File: src/rtl/dsp_mult_add_slice_if.sv
// Operand, control and result bundle for one multiply-add slice.
// The master drives operands and enables; the slave returns p and pcout.
interface dsp_mult_add_slice_if;
  logic        cea;
  logic        ceb;
  logic        cec;
  logic        cem;
  logic        cep;
  logic        cectrl;
  logic [6:0]  opmode;
  logic [3:0]  alumode;
  logic        carryin;
  logic [24:0] a;
  logic [17:0] b;
  logic [47:0] c;
  logic [47:0] pcin;
  logic [47:0] p;
  logic [47:0] pcout;

  modport master (
    output cea, ceb, cec, cem, cep, cectrl, opmode, alumode, carryin, a, b, c, pcin,
    input  p, pcout
  );

  modport slave (
    input  cea, ceb, cec, cem, cep, cectrl, opmode, alumode, carryin, a, b, c, pcin,
    output p, pcout
  );
endinterface

File: src/rtl/dsp_mult_add_slice.sv
// Multiply-accumulate slice P = Z +/- (X + Y + carryin), every stage optionally registered.
// Latency a/b->p = (AREG|BREG)+MREG+PREG, c->p = CREG+PREG; no backpressure, clock enables stall stages.
module dsp_mult_add_slice #(
  parameter bit AREG      = 1'b0,
  parameter bit BREG      = 1'b0,
  parameter bit CREG      = 1'b0,
  parameter bit MREG      = 1'b0,
  parameter bit PREG      = 1'b0,
  parameter bit OPMODEREG = 1'b0
) (
  input logic                 clk,
  input logic                 rst_n,
  dsp_mult_add_slice_if.slave bus
);

  logic [24:0] a_q, a_s;
  logic [17:0] b_q, b_s;
  logic [47:0] c_q, c_s;
  logic [11:0] ctrl_d, ctrl_q, ctrl_s;
  logic [42:0] m_d, m_q, m_s;
  logic [47:0] p_q, p_fb, m_ext, x_v, y_v, z_v, s_v, alu_v, p_v;
  logic [6:0]  opmode;
  logic [3:0]  alumode;
  logic        carryin;

  assign ctrl_d = {bus.opmode, bus.alumode, bus.carryin};

  always_ff @(posedge clk or negedge rst_n) begin
    if (!rst_n) begin
      a_q    <= '0;
      b_q    <= '0;
      c_q    <= '0;
      ctrl_q <= '0;
      m_q    <= '0;
      p_q    <= '0;
    end else begin
      if (bus.cea)    a_q    <= bus.a;
      if (bus.ceb)    b_q    <= bus.b;
      if (bus.cec)    c_q    <= bus.c;
      if (bus.cectrl) ctrl_q <= ctrl_d;
      if (bus.cem)    m_q    <= m_d;
      if (bus.cep)    p_q    <= alu_v;
    end
  end

  // Unused stages stay in the netlist but are bypassed; synthesis trims them.
  assign a_s    = AREG      ? a_q    : bus.a;
  assign b_s    = BREG      ? b_q    : bus.b;
  assign c_s    = CREG      ? c_q    : bus.c;
  assign ctrl_s = OPMODEREG ? ctrl_q : ctrl_d;
  assign {opmode, alumode, carryin} = ctrl_s;

  // Sign-extend both operands to the product width so the low 43 bits are the signed product.
  assign m_d   = {{18{a_s[24]}}, a_s} * {{25{b_s[17]}}, b_s};
  assign m_s   = MREG ? m_q : m_d;
  assign m_ext = {{5{m_s[42]}}, m_s};

  // Without a P register there is nothing to feed back; zero avoids a combinational loop.
  assign p_fb = PREG ? p_q : '0;

  always_comb begin
    x_v = '0;
    case (opmode[1:0])
      2'b01:   if (opmode[3:2] == 2'b01) x_v = m_ext;
      2'b10:   x_v = p_fb;
      2'b11:   x_v = {5'b0, a_s, b_s};
      default: x_v = '0;
    endcase

    y_v = '0;
    case (opmode[3:2])
      2'b10:   y_v = '1;
      2'b11:   y_v = c_s;
      default: y_v = '0;
    endcase

    z_v = '0;
    case (opmode[6:4])
      3'b001:  z_v = bus.pcin;
      3'b010:  z_v = p_fb;
      3'b011:  z_v = c_s;
      3'b101:  z_v = $signed(bus.pcin) >>> 17;
      3'b110:  z_v = $signed(p_fb) >>> 17;
      default: z_v = '0;
    endcase

    s_v = x_v + y_v + {47'd0, carryin};

    alu_v = z_v + s_v;
    case (alumode)
      4'b0011: alu_v = z_v - s_v;
      4'b0001: alu_v = ~z_v + s_v;
      4'b0010: alu_v = ~(z_v + s_v);
      default: alu_v = z_v + s_v;
    endcase
  end

  assign p_v       = PREG ? p_q : alu_v;
  assign bus.p     = p_v;
  assign bus.pcout = p_v;

endmodule

File: src/flat_wrapper.sv
// flat-port wrapper written by rule: the top's interface ports become plain ports
module dsp_mult_add_slice_flat 
#(
  parameter bit AREG      = 1'b0,
  parameter bit BREG      = 1'b0,
  parameter bit CREG      = 1'b0,
  parameter bit MREG      = 1'b0,
  parameter bit PREG      = 1'b0,
  parameter bit OPMODEREG = 1'b0
)
  (clk, rst_n, bus_cea, bus_ceb, bus_cec, bus_cem, bus_cep, bus_cectrl, bus_opmode, bus_alumode, bus_carryin, bus_a, bus_b, bus_c, bus_pcin, bus_p, bus_pcout);
  dsp_mult_add_slice_if bus_i ();
  input logic clk;
  input logic rst_n;
  input wire logic [$bits(bus_i.cea)-1:0] bus_cea;
  input wire logic [$bits(bus_i.ceb)-1:0] bus_ceb;
  input wire logic [$bits(bus_i.cec)-1:0] bus_cec;
  input wire logic [$bits(bus_i.cem)-1:0] bus_cem;
  input wire logic [$bits(bus_i.cep)-1:0] bus_cep;
  input wire logic [$bits(bus_i.cectrl)-1:0] bus_cectrl;
  input wire logic [$bits(bus_i.opmode)-1:0] bus_opmode;
  input wire logic [$bits(bus_i.alumode)-1:0] bus_alumode;
  input wire logic [$bits(bus_i.carryin)-1:0] bus_carryin;
  input wire logic [$bits(bus_i.a)-1:0] bus_a;
  input wire logic [$bits(bus_i.b)-1:0] bus_b;
  input wire logic [$bits(bus_i.c)-1:0] bus_c;
  input wire logic [$bits(bus_i.pcin)-1:0] bus_pcin;
  output wire logic [$bits(bus_i.p)-1:0] bus_p;
  output wire logic [$bits(bus_i.pcout)-1:0] bus_pcout;
  assign bus_i.cea = bus_cea;
  assign bus_i.ceb = bus_ceb;
  assign bus_i.cec = bus_cec;
  assign bus_i.cem = bus_cem;
  assign bus_i.cep = bus_cep;
  assign bus_i.cectrl = bus_cectrl;
  assign bus_i.opmode = bus_opmode;
  assign bus_i.alumode = bus_alumode;
  assign bus_i.carryin = bus_carryin;
  assign bus_i.a = bus_a;
  assign bus_i.b = bus_b;
  assign bus_i.c = bus_c;
  assign bus_i.pcin = bus_pcin;
  assign bus_p = bus_i.p;
  assign bus_pcout = bus_i.pcout;
  dsp_mult_add_slice #(.AREG(AREG), .BREG(BREG), .CREG(CREG), .MREG(MREG), .PREG(PREG), .OPMODEREG(OPMODEREG)) u_core (.clk(clk), .rst_n(rst_n), .bus(bus_i));
endmodule
File: config.mk
export PLATFORM = ihp-sg13g2
export DESIGN_NAME = dsp_mult_add_slice_flat
export DESIGN_NICKNAME = d
export VERILOG_FILES = /design/src/rtl/dsp_mult_add_slice_if.sv /design/src/rtl/dsp_mult_add_slice.sv /design/src/flat_wrapper.sv
export SDC_FILE = /design/constraint.sdc
export NUM_CORES = 2
export LEC_CHECK = 0
export BUFFER_PORTS_ARGS = -buffer_cell sg13g2_buf_4
export CAP_MARGIN = 15
export CORE_UTILIZATION = 63
export DETAILED_ROUTE_END_ITERATION = 10
export PLACE_DENSITY = 0.87
export SKIP_LAST_GASP = 1
export SLEW_MARGIN = 10
export SYNTH_ARGS = -nofsm -noshare
export SYNTH_HDL_FRONTEND = slang
export SYNTH_SLANG_ARGS = --single-unit
export TNS_END_PERCENT = 50
File: constraint.sdc
create_clock -name vclk -period 29.2
set_clock_uncertainty 0.05 [all_clocks]
set_input_delay 5.84 -clock vclk [all_inputs]
set_output_delay 5.84 -clock vclk [all_outputs]
set_load 0.01 [all_outputs]
# After elaboration in Yosys (flattened, before gate mapping)
# Cells that the tools add are included.
[totals]
n_memories = 0
ram_bits = 0
wordCells = 24
romBits = 0
latchBits = 0
out_inout_bits = 96
inputBits = 159
regBits = 0
[classes]
n_div = 0
bitwise = 2
n_reduce_logical = 0
addsub = 5
order_cmp = 0
n_mux = 5
multipliers = 1
n_eq_ne = 11
shift = 0
[op_table]
columns = ["operator", "count"]
rows = [
  ["$pmux W48 S3", 2],
  ["$pmux W48 S2", 2],
  ["$add A48 B48 Y48", 3],
  ["$not A48 Y48", 2],
  ["$add A48 B1 Y48", 1],
  ["$mux W48", 1],
  ["$sub A48 B48 Y48", 1],
  ["$mul A25 B18 Y43", 1],
  ["$eq A4 B2 Y1 const B", 2],
  ["$eq A2 B2 Y1 const B", 3],
  ["$eq A2 B1 Y1 const B", 2],
  ["$eq A4 B1 Y1 const B", 1],
  ["$eq A3 B1 Y1 const B", 1],
  ["$eq A3 B2 Y1 const B", 1],
  ["$eq A3 B3 Y1 const B", 1],
]

# Depth between registers and ports, before layout
[depth]
ltp_word = 8
mapped_depth = 70
depth_no_buf = 50

# Worst setup path after synthesis
# Ideal clock, no wire load.
[synth_timing]
kind = "input to output"
from = "input port bus_a[2]"
to = "output port bus_pcout[46]"
n_path_buf = 16
stages = 66
t_required_ps = 23310
t_arrival_ps = 12716
path_slack_ps = 10594
path_cell_list = "buf_8 buf_4 a22oi_1 o21ai_1 xnor2_1 xnor2_1 nand2b_1 buf_1 xor2_1 xnor2_1 xor2_1 buf_4 mux2_1 nor4_1 o21ai_1 buf_2 a221oi_1 buf_2 [... 30 more ...] nand2b_2 a221oi_1 buf_2 o21ai_1 a21oi_1 a221oi_1 nor3_2 a221oi_1 or3_1 buf_4 a21o_1 a21oi_2 nor3_1 o21ai_1 xnor2_1 a21oi_2 xnor2_1 buf_1"
[synth_between]
elab_chain_len = 8
word_cells_on_any_way = 10
classes_between = "add/sub (5); mul (1); mux (3); bitwise (1)"
[synth_lines]
columns = ["element", "line", "source"]
rows = [
  ["from (decl)", "flat_wrapper.sv:24", "input wire logic [$bits(bus_i.a)-1:0] bus_a;"],
  ["$mul A25 B18 Y43", "dsp_mult_add_slice.sv:54", "assign m_d = {{18{a_s[24]}}, a_s} * {{25{b_s[17]}}, b_s};"],
  ["$mux W48", "dsp_mult_add_slice.sv:64", "2'b01: if (opmode[3:2] == 2'b01) x_v = m_ext;"],
  ["$pmux W48 S2 (*)", "dsp_mult_add_slice.sv:63", "case (opmode[1:0])"],
  ["$add A48 B48 Y48 (*)", "dsp_mult_add_slice.sv:87", "s_v = x_v + y_v + {47'd0, carryin};"],
  ["$add A48 B1 Y48 (*)", "dsp_mult_add_slice.sv:87", ""],
  ["$add A48 B48 Y48", "-", ""],
  ["$not A48 Y48", "dsp_mult_add_slice.sv:93", "4'b0010: alu_v = ~(z_v + s_v);"],
  ["$pmux W48 S3 (*)", "dsp_mult_add_slice.sv:90", "case (alumode)"],
  ["to (decl)", "flat_wrapper.sv:29", "output wire logic [$bits(bus_i.pcout)-1:0] bus_pcout;"],
]
# Mark *: on every way between the ends. The rest lies on a longest branch, timed or not.

# Worst setup path in the final report
[layout_timing]
from = "input port bus_a[4]"
to = "output port bus_pcout[46]"
# The elaborated chain is that of the path after synthesis.

==> flow_metrics.py <==
metrics = {
    "status": {
        "status": "finished clean",
    },
    "power_and_ir_drop": {
        "seqPwrFrac_pct": 0,
        "power.internal_mw": 1.05,
        "seq_power_uw": 0,
        "powerComb_mw": 2.50,
        "swShare_pct": 57.9,
        "ir_drop_v": 0.00446,
        "top_power_group": "combinational logic",
        "netSwitchingPower_mw": 1.45,
        "total_power_mw": 2.50,
        "p_leak_nw": 2320,
        "p_per_area_mw_per_mm2": 43.4,
        "comb_power_share_pct": 99.9,
    },
    "sta": {
        "drv_fanout": 0,
        "drv_slew": 0,
        "slew_headroom_pct": 81.9,
        "worst_pin_slew_ns": 0.454,
        "period_share_pct": 71.3,
        "max_freq_mhz": 48.0,
        "final-hold-violation-count": 0,
        "hold_ws_ns": 12.08,
        "final-setup-viol-count": 0,
        "rsz0062_at_grt": "false",
        "period_minus_slack_ns": 20.83,
        "tns_ns": 0,
    },
    "logic_synthesis": {
        "synth.area.top_cells": "xnor2_1 21%, nand2_1 11%, o21ai_1 10%",
        "ys_seq_area_share_pct": 0,
        "synth_area_sq_mm": 0.0580,
        "yosysWarningCount": 0,
        "synth_area_leader_cell": "xnor2_1",
        "ys_types": 39,
        "synth_top_cell_area_share_pct": 20.7,
        "postSynthAreaPerCell_sq_um": 10.1,
        "synth_cells": 5764,
        "synth_fp_nets": 5923,
    },
    "layout": {
        "stdcell_area_sq_mm": 0.0576,
        "nClkBuffers": 0,
        "mostFrequentLayoutCells": "911 x nand2_1, 826 x xnor2_1, 667 x o21ai_1",
        "nets": 5861,
        "final_common_cell": "nand2_1",
        "antenna_cells": 0,
        "post_route_cells_drive_above_1_share_pct": 5.37,
        "final-seq-area_sq_um": 0,
        "n_sequential_cell": 0,
        "syn_to_final_growth_pct": -0.691,
    },
    "floorplanning": {
        "row_count": 79,
        "num_tap_cells": 0,
        "core_sq_mm": 0.0904,
        "die_y_microns": 339,
        "io_pins": 255,
        "start_util_pct": 64.2,
        "die_area_sq_mm": 0.115,
        "die_w_microns": 339,
    },
    "critical_path": {
        "cp-endpoint": "bus_pcout[46]",
        "cp-start-kind": "input pin",
        "crit_start": "bus_a[4]",
        "crit_top_cell": "xnor2_1",
        "crit_fanout": 8,
        "worst-path-stages": 58,
        "slowest_delay_ns": 0.31,
        "cp-end-kind": "output pin",
        "arrival_ns": 14.94,
        "worstPathBufferInverterCount": 8,
        "path_delay_family": "compound AO/OA/AOI/OAI gates",
        "worstSetupPathType": "in -> out",
        "crit_path_top_delay_cell": "a221oi_1",
        "critPathRequiredTime_ns": 23.31,
    },
    "route": {
        "dr_wl_metal4_mm": 14.5,
        "vias": 37600,
        "wire_per_inst_microns": 24.2,
        "vias_per_cell": 6.60,
        "drt_iter0_markers": 3223,
        "routed_wirelength_mm": 138,
        "drt_pass1_iterations": 5,
        "ant_nets": 0,
        "wl_metal3_mm": 56.2,
        "drt-metal2-wl_mm": 66.6,
        "drc": 0,
    },
    "placement": {
        "dpl.hpwl_mm": 120,
        "io_buffer_count": 247,
        "gp_congestion": 0.592,
        "post_dp_cell_area_sq_mm": 0.0576,
    },
    "min_path": {
        "hp-class": "in -> out",
    },
    "clock_network": {
        "postCtsSetupBuffers": 0,
        "cts_hold_buf": 0,
        "cts_resized": 0,
    },
    "job": {
        "maxCapViolCount": 0,
    },
    "grt": {
        "track_usage_pct": 14.9,
        "grt_max_degree": 9,
        "grt_pass1_wl_mm": 215,
        "grt.overflow.total": 0,
        "antenna_found_initial": 0,
        "grt_pass1_vias": 33900,
    },
}
per-layer routing:
layer   global-route usage, %  share of wire (%)
Metal2                   37.7                 48
Metal5                  0.201               0.63
Metal3                   22.1                 41
Metal4                   1.41                 11
cells by family after synthesis:
| group | share of synthesized area (%) |
|---|---|
| AND/OR/NAND/NOR | 34.8 |
| buffers and inverters | 12.9 |
| XOR/XNOR | 26.7 |
| AO/OA/AOI/OAI | 24.1 |
| multiplexers | 1.53 |
stage by stage:
| step | utilization [%] | setup slack [ns] | cells |
|---|---|---|---|
| 2_1_floorplan | - | 10.59 | 5764 |
| 3_3_place_gp | 63.7 | 8.78 | 5700 |
| 3_5_place_dp | 63.7 | 8.54 | 5700 |
| 4_1_cts | 63.7 | 8.52 | 5700 |
| 5_1_grt | 63.7 | 7.51 | 5700 |
| 6_report | 63.7 | 8.37 | 5700 |
final cells by class:
cell class	instances	area, sq um
multi-input cells	4925	50600
fillers	5190	32800
repair buffers	582	6020
inverters	193	1050
cells in the mapped netlist (75+ instances only):
master,instances
a21o_1,123
a21oi_1,344
a22oi_1,185
and2_1,196
buf_1,398
buf_2,128
inv_1,191
nand2_1,911
nand2b_1,183
nand3_1,157
nand4_1,95
nor2_1,383
nor2b_1,91
nor3_1,75
o21ai_1,667
or2_1,161
xnor2_1,826
xor2_1,242
power by group through the flow:
stage               sequential, mW  clock, mW  combinational, mW
floorplan                        0          0               2.08
global placement                 0          0               2.39
detailed placement               0          0               2.46
CTS                              0          0               2.47
global route                     0          0               2.73
worst min path at each step:
stage,startpoint,end,slack (ns),depth (start not counted)
2_1_floorplan,bus_pcin[24],bus_p[7],11.93,4
3_3_place_gp,bus_alumode[0],bus_p[41],12.06,5
3_5_place_dp,bus_alumode[0],bus_p[42],12.07,5
4_1_cts,bus_alumode[0],bus_p[42],12.08,5
5_1_grt,bus_alumode[0],bus_p[41],12.11,5
6_report,bus_alumode[0],bus_p[41],12.08,5
worst min-delay path, cell delays in order:
cell and delay, ns:
buf_4 0.09, a21o_1 0.10, a22oi_1 0.06, xor2_1 0.10, buf_4 0.09
Note: power is estimated with default switching activity, not from simulation.
